===== src/rtl/anton_neopixel_bit_encoder.sv =====
// NeoPixel bit encoder: fetches one pixel byte per 64 ticks and shapes each data bit
// into an 8-tick high/low pattern, with frame counting and a sticky underrun flag.
`ifndef BUFFER_END_DEFAULT
`define BUFFER_END_DEFAULT 255
`endif

module anton_neopixel_bit_encoder #(
    parameter int         BUFFER_END   = `BUFFER_END_DEFAULT,
    parameter logic [7:0] PATTERN_ZERO = 8'b1110_0000,
    parameter logic [7:0] PATTERN_ONE  = 8'b1111_1000,
    localparam int        BUFFER_BITS  = $clog2(BUFFER_END + 1)
) (
    input  logic                   clk6_4mhz,
    input  logic                   rstn,
    input  logic                   regCtrlInit,
    input  logic                   regCtrlInvert,
    input  logic                   streamOutput,
    input  logic                   streamPixelOf,
    input  logic [2:0]             bitPatternIndex,
    input  logic [2:0]             pixelBitIndex,
    input  logic [BUFFER_BITS-1:0] pixelIndexComb,
    output logic                   bufferRead,
    output logic [BUFFER_BITS-1:0] bufferAddr,
    input  logic [7:0]             pixelByte,
    output logic                   neoData,
    output logic [15:0]            frameCount,
    output logic                   errorUnderrun
);

    logic                   first_tick;
    logic [BUFFER_BITS-1:0] addr_q, addr_d;
    logic                   s1_valid_q, s1_first_q, s1_last_q;
    logic [2:0]             s1_pat_q, s1_bit_q;
    logic [7:0]             byte_hold_q, byte_hold_d;
    logic                   byte_valid_q, byte_valid_d;
    logic                   neo_raw_q, neo_raw_d;
    logic [15:0]            frame_q, frame_d;
    logic                   err_q, err_d;
    logic [7:0]             cur_byte, pat;
    logic                   data_bit, level, underrun;

    always_comb begin
        first_tick = streamOutput && (bitPatternIndex == 3'd0) && (pixelBitIndex == 3'd0);
        addr_d     = first_tick ? pixelIndexComb : addr_q;
    end

    assign bufferRead    = first_tick;
    assign bufferAddr    = addr_d;
    assign frameCount    = frame_q;
    assign errorUnderrun = err_q;
    // Inversion sits after the register so the idle level follows it immediately.
    assign neoData       = neo_raw_q ^ regCtrlInvert;

    always_comb begin
        cur_byte     = s1_first_q ? pixelByte : byte_hold_q;
        data_bit     = cur_byte[3'd7 - s1_bit_q];
        pat          = data_bit ? PATTERN_ONE : PATTERN_ZERO;
        level        = pat[3'd7 - s1_pat_q];
        underrun     = s1_valid_q && !s1_first_q && !byte_valid_q;

        byte_hold_d  = s1_first_q ? pixelByte : byte_hold_q;
        byte_valid_d = byte_valid_q;
        if (s1_first_q)
            byte_valid_d = 1'b1;
        else if (!s1_valid_q)
            byte_valid_d = 1'b0;

        neo_raw_d = (s1_valid_q && (s1_first_q || byte_valid_q)) ? level : 1'b0;
        err_d     = err_q | underrun;
        frame_d   = s1_last_q ? frame_q + 16'd1 : frame_q;

        // Init wins over any simultaneous set/increment.
        if (regCtrlInit) begin
            byte_valid_d = 1'b0;
            neo_raw_d    = 1'b0;
            err_d        = 1'b0;
            frame_d      = 16'd0;
        end
    end

    always_ff @(posedge clk6_4mhz or negedge rstn) begin
        if (!rstn) begin
            addr_q       <= '0;
            s1_valid_q   <= 1'b0;
            s1_first_q   <= 1'b0;
            s1_last_q    <= 1'b0;
            s1_pat_q     <= 3'd0;
            s1_bit_q     <= 3'd0;
            byte_hold_q  <= 8'd0;
            byte_valid_q <= 1'b0;
            neo_raw_q    <= 1'b0;
            frame_q      <= 16'd0;
            err_q        <= 1'b0;
        end else begin
            addr_q       <= addr_d;
            s1_valid_q   <= streamOutput;
            s1_first_q   <= first_tick;
            s1_last_q    <= streamPixelOf;
            s1_pat_q     <= bitPatternIndex;
            s1_bit_q     <= pixelBitIndex;
            byte_hold_q  <= byte_hold_d;
            byte_valid_q <= byte_valid_d;
            neo_raw_q    <= neo_raw_d;
            frame_q      <= frame_d;
            err_q        <= err_d;
        end
    end

endmodule


===== config.mk =====
export PLATFORM = ihp-sg13g2
export DESIGN_NAME = anton_neopixel_bit_encoder
export DESIGN_NICKNAME = d
export VERILOG_FILES = /design/src/rtl/anton_neopixel_bit_encoder.sv
export SDC_FILE = /design/constraint.sdc
export NUM_CORES = 1
export LEC_CHECK = 0
export BUFFER_PORTS_ARGS = -buffer_cell sg13g2_buf_2
export CAP_MARGIN = 20
export CORE_ASPECT_RATIO = 0.75
export CORE_MARGIN = 20
export CORE_UTILIZATION = 35
export CTS_BUF_LIST = sg13g2_buf_8
export CTS_CLUSTER_DIAMETER = 200
export DETAILED_ROUTE_END_ITERATION = 6
export PLACE_DENSITY = 0.54
export SYNTH_ARGS = -nofsm -noshare
export SYNTH_HDL_FRONTEND = slang
export SYNTH_SLANG_ARGS = --single-unit

===== constraint.sdc =====
create_clock -name clk6_4mhz -period 1.3 [get_ports clk6_4mhz]
set_input_delay 0.065 -clock clk6_4mhz [delete_from_list [all_inputs] [get_ports clk6_4mhz]]
set_output_delay 0.065 -clock clk6_4mhz [all_outputs]
set_load 0.005 [all_outputs]

# Yosys cells after proc, flatten, opt, wreduce, memory -nomap -nowiden
# Cells that the tools add are included.
[totals] reg_bits=44 output_inout_bits=27 inputBits=28
[classes] n_lt_le_gt_ge=2 reduce_logical=11 mux=15 add_sub_neg=3 eq_ne=1 n_bitwise=2
[ops] operator="two-way mux 16 bit" n=2
[ops] operator="adder 16 x 1 -> 16 bit (second input constant)" n=1
[ops] operator="two-way mux 8 bit" n=2
[ops] operator="< comparator 3 x 4 -> 1 bit (second input constant)" n=2
[ops] operator="two-way mux 1 bit" n=8
[ops] operator="binary-select mux 1 bit (select 3 bit)" n=2
[ops] operator="zero test 3 bit" n=2
[ops] operator="subtractor 3 bit (first input constant)" n=2
[ops] operator="logical AND 1 bit" n=5
[ops] operator="two-way mux 5 bit" n=1
[ops] operator="!= test 3 x 2 -> 1 bit (second input constant)" n=1
[ops] operator="zero test 1 bit" n=2
[ops] operator="nonzero test 2 bit" n=1
[ops] operator="logical OR 1 bit" n=1
[ops] operator="OR 1 bit" n=1
[ops] operator="XOR 1 bit" n=1

# Logic depth before layout (Yosys ltp)
# Gate-level depths: netlist of run 1.
[depth] word_depth=8 ltp_mapped=6

# Worst setup path before layout of run 1
# No wires, ideal clock.
[synth_timing] kind="register to register" startpoint="reg frame_q[1], in the netlist frameCount[1]" endpoint="reg frame_q[12], in the netlist frameCount[12]" arrival_time_ps=850 slack_ps=323 stages_incl_launch_ff=7 setup_ps=126 n_path_buf=2 t_required_ps=1174 cell_sequence="dfrbpq_1 and4_1 buf_4 nand3_1 buf_4 or3_1 a21oi_1"
[synth_between] elab_chain_len=3
[synth_lines] element="start, declared" line="37" text="logic [15:0] frame_q, frame_d;"
[synth_lines] element="start signal, assigned" line="104" text="frame_q <= frame_d;"
[synth_lines] element="adder 16 x 1 -> 16 bit" line="70" text="frame_d = s1_last_q ? frame_q + 16'd1 : frame_q;"
[synth_lines] element="two-way mux 16 bit" line="70"
[synth_lines] element="two-way mux 16 bit" line="73" text="if (regCtrlInit) begin"
# Every way passes these cells. The select of a mux whose other input is x is not followed.
# A chain may end at the register's enable or synchronous reset.

# Final worst setup path of run 1
[layout_timing] startpoint="in bitPatternIndex[0]" endpoint="out bufferAddr[5]"
[layout_between] elab_chain_len=4
[layout_lines] element="start, declared" line="19" text="input logic [2:0] bitPatternIndex,"
[layout_lines] element="zero test 3 bit" line="43" text="first_tick = streamOutput && (bitPatternIndex == 3'd0) && (pixelBitIndex == 3'd0);"
[layout_lines] element="logical AND 1 bit (2 in series)" line="43"
[layout_lines] element="two-way mux 8 bit" line="44" text="addr_d = first_tick ? pixelIndexComb : addr_q;"
[layout_lines] element="end, declared" line="23" text="output logic [BUFFER_BITS-1:0] bufferAddr,"
# Every way passes these cells.

==> results of run 1 <==
cell families (layout without fill, tap and decap cells):
family | after synthesis | in the layout | share of synthesized area, %
buf+inv | 12 | 95 | 2.84
mux | 20 | 20 | 11.4
flops | 44 | 44 | 61.3
xor+xnor | 13 | 13 | 5.36
simple gates | 59 | 59 | 15.7
compound gates | 12 | 12 | 3.35
report_power, final:
| group | internal (mW) | total (mW) | switching, mW |
|---|---|---|---|
| Sequential | 1.93 | 1.96 | 0.0303 |
| Combinational | 0.115 | 0.185 | 0.0700 |
| Clock | 0.518 | 0.855 | 0.337 |
| Total | 2.56 | 3.00 | 0.437 |
layer usage:
metal,routed length [µm],up-vias,global-route usage (%)
Metal5,0,-,0
Metal4,2,0,0
Metal3,3090,2,8.03
Metal2,3200,630,10.2
Metal1,-,759,-
placed cells by master, fill, tap and decap left out, drive strengths merged:
cell type    synthesis  routed
a221oi               1       1
mux4                 2       2
nand3                7       7
dfrbpq              44      44
nor2                18      18
nand2b               3       3
nand4                7       7
nand2                5       5
inv                  4       8
buf                  8      79
nand3b               2       2
dlygate4sd3          0       8
xor2                 7       7
a21o                 1       1
or2                  5       5
a21oi                6       6
nor2b                1       1
mux2                18      18
or3                  4       4
nor3                 1       1
xnor2                6       6
nor4                 2       2
and4                 4       4
o21ai                4       4
area by class of cell:
type	instances	area (µm²)
Fill cell	562	5170
Sequential cell	44	2160
Multi-Input combinational cell	104	1260
Timing Repair Buffer	78	740
Clock buffer	9	212
Clock inverter	4	21.8
Inverter	4	21.8
metrics by stage:
step           std cells  utilization (%)  total power [mW]
3_5_place_dp         222             42.3              2.15
5_1_grt              243             46.1              3.09
4_1_cts              243             46.1              3.03
6_report             243             46.1              3.00
2_1_floorplan        160                -              2.05
3_3_place_gp         222             42.3              2.15
sequential cells by signal, indices dropped and copies added, names as in the netlist:
signal         cells
addr_q             8
byte_hold_q        8
byte_valid_q       1
errorUnderrun      1
frameCount        16
neo_raw_q          1
s1_bit_q           3
s1_first_q         1
s1_last_q          1
s1_pat_q           3
s1_valid_q         1
repair_timing:
item | in CTS | in global routing
hold buffers | 8 | 0
resized for setup | 0 | 1
endpoints found under the hold margin | 8 | 0
setup endpoints to repair | 0 | 8
final timing paths:
check	slack (ns)	end	cells past startpoint
worst max-delay path	0.14	bufferAddr[5]	7
worst min register to register	0.28	neo_raw_q	1
worst max register to register	0.22	frameCount[12]	5
min in group asynchronous	0.12	frameCount[1]	1
max in group asynchronous	0.78	s1_bit_q[0]	3
worst min-delay path	0.08	frameCount[9]	2
critical path, cell delays in order:
cell and delay, ns:
dlygate4sd3_1 0.37, buf_2 0.08, nor2_1 0.06, nand3_1 0.11, buf_2 0.16, mux2_1 0.16
buf_2 0.08
==> results.sh, run 1 <==
export IMPL_num_rows=22
export IMPL_die_h_um=127
export IMPL_area_growth_pct=25.5
export IMPL_critPathKind="in2out"
export IMPL_critPathArrivalTime_ns=1.09
export IMPL_io_buffer_count=54
export IMPL_stdcell_area_um2=4410
export IMPL_min_from="regCtrlInit"
export IMPL_clockBufferDepth=2
export IMPL_die_w_um=156
export IMPL_place_area_um2=4050
export IMPL_maxSlewHeadroom_pct=90.9
export IMPL_period_share_pct=89.1
export IMPL_fin_skew_ns=0.00248
export IMPL_avgRoutedWirePerCell_um=25.9
export IMPL_hold_ws_ns=0.0825
export IMPL_cts_tree="done"
export IMPL_timing_rr_start="frameCount[5]"
export IMPL_cts_sinks=44
export IMPL_grt_pass1_wl_um=9690
export IMPL_io_pins=55
export IMPL_synth_ff_type="dfrbpq_1"
export IMPL_antenna_found_initial=0
export IMPL_diodes=0
export IMPL_final_nets=269
export IMPL_htreeDepth=3
export IMPL_crit_fanout=8
export IMPL_synthTopCellsByCount="dfrbpq_1, mux2_1, nor2_1"
export IMPL_required_ns=1.24
export IMPL_startpoint="bitPatternIndex[0]"
export IMPL_core_um2=9580
export IMPL_worstMarginPinSlew_ns=0.228
export IMPL_synth_top_area_share_pct=61.3
export IMPL_yosys_area_top_type="dfrbpq_1"
export IMPL_dieArea_um2=19800
export IMPL_gp_congestion=0.549
export IMPL_yosysUniqueCellTypes=25
export IMPL_numCtsBuffers=9
export IMPL_grt_overflow=0
export IMPL_setup_violations_final=0
export IMPL_finalHoldViolCount=0
export IMPL_syn_num_nets=188
export IMPL_fmax_ghz=0.863
export IMPL_first_pass_iters=4
export IMPL_synth_area_leaders="dfrbpq_1, mux2_1, nor2_1"
export IMPL_avgSynthCellArea_um2=22.0
export IMPL_synth_cells=160
export IMPL_p_leak_nw=347
export IMPL_synth_most_common_cell="dfrbpq_1"
export IMPL_hold_class="in2reg"
export IMPL_cts_setup_buffers=0
export IMPL_vias_per_cell=5.72
export IMPL_ir_drop_uv=9240
export IMPL_p_per_area_nw_per_um2=680
export IMPL_fin_ws_ns=0.142
export IMPL_clk_latency_ns=0.17
export IMPL_yosysWarnings=1
export IMPL_cts_root_buffer="buf_8"
export IMPL_cp_end_kind="primary output"
export IMPL_dp_hpwl_um=4880
export IMPL_grt_use_total_pct=4.50
export IMPL_ys_seq_area_share_pct=61.3
export IMPL_drc_errors=0
export IMPL_grt_pass1_vias=1532
export IMPL_setup_tns_ns=0
export IMPL_final_antenna_net_count=0
export IMPL_rsz0062_at_grt="false"
export IMPL_taps=0
export IMPL_clk_pin_slew_ns=0.03
export IMPL_vias=1391
export IMPL_pre_cts_slack_ns=0.241
export IMPL_grt_max_degree=9
export IMPL_period_minus_slack_ns=1.16
export IMPL_maxCapViolations=0
export IMPL_ys_ff_latch=44
export IMPL_first_iter_violations=36
export IMPL_drv_fanout=0
export IMPL_drive_above_1_share_pct=26.7
export IMPL_maxSlewViolCount=0
export IMPL_routed_wl_um=6290
export IMPL_status="finished, final reports clean"
export IMPL_start_util_pct=36.7
export IMPL_critPathLaunchType="input port"
export IMPL_netlist_area_um2=3520
Power figures use the tool's default switching activity.
==> inputs of run 2 (changes only) <==
--- a/config.mk
+++ b/config.mk
@@ -14,6 +14,7 @@
 export CTS_CLUSTER_DIAMETER = 200
 export DETAILED_ROUTE_END_ITERATION = 6
 export PLACE_DENSITY = 0.54
+export RECOVER_POWER = 25
 export SYNTH_ARGS = -nofsm -noshare
 export SYNTH_HDL_FRONTEND = slang
 export SYNTH_SLANG_ARGS = --single-unit
==> run 2 against run 1 <==
  * Sequential cell count is the same
  * Sequential share of layout area grew 0.060 points
  * Combinational power is essentially flat
  * Critical path depth is the same
  * Critical path type unchanged
  * Clock power is essentially flat
  * Sequential power is essentially flat
  * Power is essentially flat
  * Via count is essentially flat
  * Die area is the same
  * Wire length is essentially flat
  * Design area shrank 0.12%
  * Worst hold slack is essentially flat
==> results.sh, run 2 (same netlist as run 1, synthesis figures left out) <==
export IMPL_status="finished, final reports clean"
export IMPL_critPathArrivalTime_ns=1.09
export IMPL_setup_violations_final=0
export IMPL_diodes=0
export IMPL_hold_ws_ns=0.0825
export IMPL_fin_skew_ns=0.00248
export IMPL_wl_metal3_um=3090
export IMPL_grt_pass1_vias=1532
export IMPL_p_sw_share_pct=14.6
export IMPL_reg2reg_depth=5
export IMPL_p_int_mw=2.56
export IMPL_placed_cells=222
export IMPL_htreeDepth=3
export IMPL_io_pins=55
export IMPL_grt_pass1_wl_um=9690
export IMPL_grt_max_degree=9
export IMPL_die_h_um=127
export IMPL_maxCapViolations=0
export IMPL_avgRoutedWirePerCell_um=25.9
export IMPL_hold_class="in2reg"
export IMPL_maxSlewViolCount=0
export IMPL_drive_above_1_share_pct=25.5
export IMPL_r2r_slack_ns=0.22
export IMPL_timing_rr_start="frameCount[5]"
export IMPL_grt_overflow=0
export IMPL_clk_pin_slew_ns=0.03
export IMPL_clk_latency_ns=0.17
export IMPL_drc_errors=0
export IMPL_p_leak_nw=347
export IMPL_wl_metal2_um=3200
export IMPL_cts_sinks=44
export IMPL_clockBufferDepth=2
export IMPL_startpoint="bitPatternIndex[0]"
export IMPL_wl_metal4_um=2
export IMPL_finalHoldViolCount=0
export IMPL_fmax_ghz=0.863
export IMPL_num_rows=22
export IMPL_final_antenna_net_count=0
export IMPL_io_buffer_count=54
export IMPL_cts_root_buffer="buf_8"
export IMPL_cp_end_kind="primary output"
export IMPL_power_mw=3.00
export IMPL_area_growth_pct=25.3
export IMPL_rsz0062_at_grt="false"
export IMPL_critPathKind="in2out"
export IMPL_power_frac_comb_pct=6.1
export IMPL_largest_reg_flops=16
export IMPL_vias=1390
export IMPL_min_from="regCtrlInit"
export IMPL_die_w_um=156
export IMPL_routed_wl_um=6290
export IMPL_dp_hpwl_um=4880
export IMPL_p_seq_share_pct=65.4
export IMPL_period_share_pct=89.1
export IMPL_final_nets=269
export IMPL_taps=0
export IMPL_numCtsBuffers=9
export IMPL_maxSlewHeadroom_pct=90.9
export IMPL_required_ns=1.24
export IMPL_pwr_share_clk_pct=28.5
export IMPL_mostFrequentLayoutCells="buf_2, dfrbpq_1, mux2_1, nor2_1, buf_1"
export IMPL_layout_commonest_cell="buf_2"
export IMPL_holdPathStages=2
export IMPL_crit_fanout=8
export IMPL_cts_tree="done"
export IMPL_antenna_found_initial=0
export IMPL_ir_drop_uv=9240
export IMPL_p_per_area_nw_per_um2=680
export IMPL_crit_end="bufferAddr[5]"
export IMPL_grt_use_total_pct=4.50
export IMPL_setup_tns_ns=0
export IMPL_drv_fanout=0
export IMPL_dieArea_um2=19800
export IMPL_core_um2=9580
export IMPL_post_route_util_pct=46.0
export IMPL_cts_setup_buffers=0
export IMPL_first_pass_iters=4
export IMPL_vias_per_cell=5.72
export IMPL_worstMarginPinSlew_ns=0.229
export IMPL_p_sw_mw=0.437
export IMPL_gp_congestion=0.549
export IMPL_first_iter_violations=36
export IMPL_period_minus_slack_ns=1.16
export IMPL_r2r_end="frameCount[12]"
export IMPL_instances_no_fill=243
export IMPL_critPathLaunchType="input port"
export IMPL_start_util_pct=36.7
==> run 2: changes by cell type in the layout (fill, tap and decap cells not counted) <==
cell   delta
buf_1     +3
buf_2     -3
==> run 2: what timing repair did <==
action | in CTS | in global routing
gates resized for setup | 0 | 1
hold buffers | 8 | 0
hold endpoints to repair | 8 | 0
endpoints found under the setup margin | 0 | 8
==> run 2: cell type report <==
cell class	instances	area, µm²
Fill cell	565	5170
Sequential cell	44	2160
Multi-Input combinational cell	104	1260
Timing Repair Buffer	78	735
Clock buffer	9	212
Clock inverter	4	21.8
Inverter	4	21.8
==> run 2: critical path, cell delays in order <==
cell and delay, ns:
dlygate4sd3_1 0.37, buf_2 0.08, nor2_1 0.06, nand3_1 0.11
buf_2 0.16, mux2_1 0.16, buf_2 0.08
==> run 2: power groups by stage <==
stage / Combinational, mW / Clock (mW) / Sequential (mW)
6_report: 0.184 / 0.855 / 1.96
3_5_place_dp: 0.172 / 0 / 1.98
4_1_cts: 0.187 / 0.881 / 1.96
2_1_floorplan: 0.0804 / 0 / 1.97
3_3_place_gp: 0.172 / 0 / 1.98
5_1_grt: 0.202 / 0.923 / 1.97
==> run 2: layer usage <==
layer	up-vias	share of wire [%]	track usage, %
Metal5	-	0	0
Metal4	0	0.032	0
Metal3	2	49	8.03
Metal2	629	51	10.2
Metal1	759	-	-
==> run 2: metrics by stage <==
step,setup slack [ns],cell area (µm²)
after floorplan,0.323,3520
after global placement,0.249,4050
after detailed placement,0.241,4050
after CTS,0.0786,4410
after global routing,0.0313,4410
final,0.142,4410
==> run 2: worst min path at each step <==
stage,endpoint,slack [ns]
floorplan,s1_bit_q[0],0.1
global placement,s1_last_q,0.16
detailed placement,s1_last_q,0.16
CTS,frameCount[9],0.08
global route,frameCount[9],0.08
finish,frameCount[9],0.08
==> inputs of run 3 (changes only) <==
--- a/config.mk
+++ b/config.mk
@@ -8,13 +8,14 @@
 export BUFFER_PORTS_ARGS = -buffer_cell sg13g2_buf_2
 export CAP_MARGIN = 20
 export CORE_ASPECT_RATIO = 0.75
-export CORE_MARGIN = 20
+export CORE_MARGIN = 30
 export CORE_UTILIZATION = 35
 export CTS_BUF_LIST = sg13g2_buf_8
 export CTS_CLUSTER_DIAMETER = 200
 export DETAILED_ROUTE_END_ITERATION = 6
-export PLACE_DENSITY = 0.54
+export PLACE_DENSITY = 0.57
 export RECOVER_POWER = 25
+export SLEW_MARGIN = 15
 export SYNTH_ARGS = -nofsm -noshare
 export SYNTH_HDL_FRONTEND = slang
 export SYNTH_SLANG_ARGS = --single-unit
==> constraint.sdc (replaced) <==
create_clock -name clk6_4mhz -period 0.9 [get_ports clk6_4mhz]
set_input_delay 0.045 -clock clk6_4mhz [delete_from_list [all_inputs] [get_ports clk6_4mhz]]
set_output_delay 0.045 -clock clk6_4mhz [all_outputs]
set_load 0.005 [all_outputs]
==> run 3 against run 2 <==
  * The run now ends with negative setup slack unresolved
  * Via count grew 8.1%
  * Die area grew 31%
  * Worst hold slack lost 0.018 ns
  * Critical path depth shrank 2
  * Sequential power grew 44%
  * Combinational power grew 62%
  * Sequential cell count is the same
  * Cell count grew 16%
  * Design area grew 8.8%
  * First-iteration DRC count grew 78%
  * Setup slack lost 0.18 ns
==> results.sh, run 3 (same netlist as run 1, synthesis figures left out) <==
export IMPL_fin_ws_ns=-0.0341
export IMPL_maxSlewViolCount=0
export IMPL_gp_congestion=0.527
export IMPL_r2r_slack_ns=-0.03
export IMPL_ir_drop_uv=6900
export IMPL_start_util_pct=36.7
export IMPL_first_pass_iters=4
export IMPL_hold_ws_ns=0.0649
export IMPL_timing_rr_start="frameCount[3]"
export IMPL_final_antenna_net_count=0
export IMPL_r2r_end="frameCount[12]"
export IMPL_maxCapViolations=0
export IMPL_critPathKind="reg2reg"
export IMPL_die_w_um=176
export IMPL_violations="negative setup slack"
export IMPL_grt_pass1_wl_um=11400
export IMPL_die_h_um=147
export IMPL_avgRoutedWirePerCell_um=26.5
export IMPL_rsz0062_at_grt="true"
export IMPL_clockBufferDepth=2
export IMPL_period_minus_slack_ns=0.934
export IMPL_setup_violations_final=7
export IMPL_required_ns=0.95
export IMPL_layout_commonest_cell="buf_2"
export IMPL_reg2reg_depth=5
export IMPL_p_leak_nw=321
export IMPL_antenna_found_initial=0
export IMPL_cp_end_kind="flop"
export IMPL_pre_cts_slack_ns=-0.0682
export IMPL_path_cells="and4_1, nand3_1, buf_4, or3_1, a21oi_1"
export IMPL_io_pins=55
export IMPL_grt_overflow=0
export IMPL_cts_root_buffer="buf_8"
export IMPL_critPathLaunchType="flop"
export IMPL_grt_use_total_pct=4.10
export IMPL_num_rows=22
export IMPL_crit_end="frameCount[12]"
export IMPL_dp_hpwl_um=5880
export IMPL_grt_max_degree=9
export IMPL_largest_reg_flops=16
export IMPL_crit_family="simple AND/OR/NAND/NOR gates"
export IMPL_drive_above_1_share_pct=31.6
export IMPL_fin_skew_ns=0.00494
export IMPL_dieArea_um2=25800
export IMPL_vias_per_cell=5.33
export IMPL_maxSlewHeadroom_pct=91.0
export IMPL_startpoint="frameCount[3]"
export IMPL_clk_latency_ns=0.18
export IMPL_wl_metal2_um=3980
export IMPL_wl_metal3_um=3490
export IMPL_drv_fanout=0
export IMPL_core_um2=9580
export IMPL_cts_sinks=44
export IMPL_routed_wl_um=7490
export IMPL_critPathArrivalTime_ns=0.98
export IMPL_io_buffer_count=54
export IMPL_p_per_area_nw_per_um2=918
export IMPL_finalHoldViolCount=0
export IMPL_period_share_pct=104
export IMPL_first_iter_violations=64
export IMPL_drc_errors=0
export IMPL_clk_pin_slew_ns=0.03
export IMPL_cts_tree="done"
export IMPL_critPathSlowestCell="dfrbpq_2"
export IMPL_status="finished, violations left"
export IMPL_taps=0
export IMPL_fmax_ghz=1.07
export IMPL_hold_class="in2reg"
export IMPL_worstMarginPinSlew_ns=0.225
export IMPL_diodes=0
export IMPL_vias=1503
export IMPL_area_growth_pct=36.3
export IMPL_mostFrequentLayoutCells="buf_2, buf_1, dfrbpq_1"
export IMPL_numCtsBuffers=9
export IMPL_max_stage_delay_ns=0.19
export IMPL_cp_buffers_inverters=1
export IMPL_wl_metal4_um=9
export IMPL_critical_path_depth=5
export IMPL_grt_pass1_vias=1750
export IMPL_setup_tns_ns=-0.143
export IMPL_htreeDepth=3
export IMPL_final_nets=305
export IMPL_crit_fanout=8
-- run 3: changes by cell type in the layout (fill, tap and decap cells not counted), sizes merged --
cell | previous run | this run
inv | 8 | 11
buf | 79 | 115
-- run 3: repair_timing --
item	4_1_cts	5_1_grt
endpoints found under the setup margin	8	20
gates resized for setup	2	16
pin swaps	1	12
hold buffers	8	0
setup buffers	1	5
endpoints found under the hold margin	8	0
-- run 3: report_power, final --
part / internal [mW] / switching (mW)
clock network: 0.758 / 0.509
registers: 2.79 / 0.0405
logic: 0.181 / 0.117
-- run 3: worst min path at each step --
| stage | start | to | slack, ns | depth (start not counted) |
|---|---|---|---|---|
| 2_1_floorplan | streamPixelOf | s1_last_q | 0.08 | 0 |
| 3_3_place_gp | streamPixelOf | s1_last_q | 0.14 | 1 |
| 3_5_place_dp | streamPixelOf | s1_last_q | 0.14 | 1 |
| 4_1_cts | pixelByte[2] | byte_hold_q[2] | 0.05 | 2 |
| 5_1_grt | pixelByte[2] | byte_hold_q[2] | 0.06 | 2 |
| 6_report | pixelByte[2] | byte_hold_q[2] | 0.06 | 2 |
-- run 3: worst reg2reg max path: stages, from the launching register on --
cell	delay, ns
dfrbpq_2	0.19
and4_1	0.17
nand3_1	0.12
buf_4	0.13
or3_1	0.13
a21oi_1	0.07
-- run 3: layout make-up --
class	instances	area, µm²
fillers	585	4780
flip-flops and latches	44	2170
multi-input cells	104	1300
repair buffers	114	1050
clock buffers	9	212
clock inverters	7	38.1
inverters	4	21.8
-- run 3: per-stage QoR --
step,cell area [µm²],std cells,utilization (%),power [mW]
3_5_place_dp,4300,253,44.9,3.13
4_1_cts,4700,278,49.1,4.42
3_3_place_gp,4300,253,44.9,3.13
5_1_grt,4800,282,50.1,4.53
6_report,4800,282,50.1,4.40
2_1_floorplan,3530,160,-,2.96
-- run 3: routing by layer --
| metal | up-vias | global-route usage, % | share of wire, % |
|---|---|---|---|
| Metal2 | 657 | 9.62 | 53 |
| Metal5 | - | 0 | 0 |
| Metal4 | 0 | 0 | 0.12 |
| Metal1 | 839 | - | - |
| Metal3 | 7 | 7.06 | 47 |
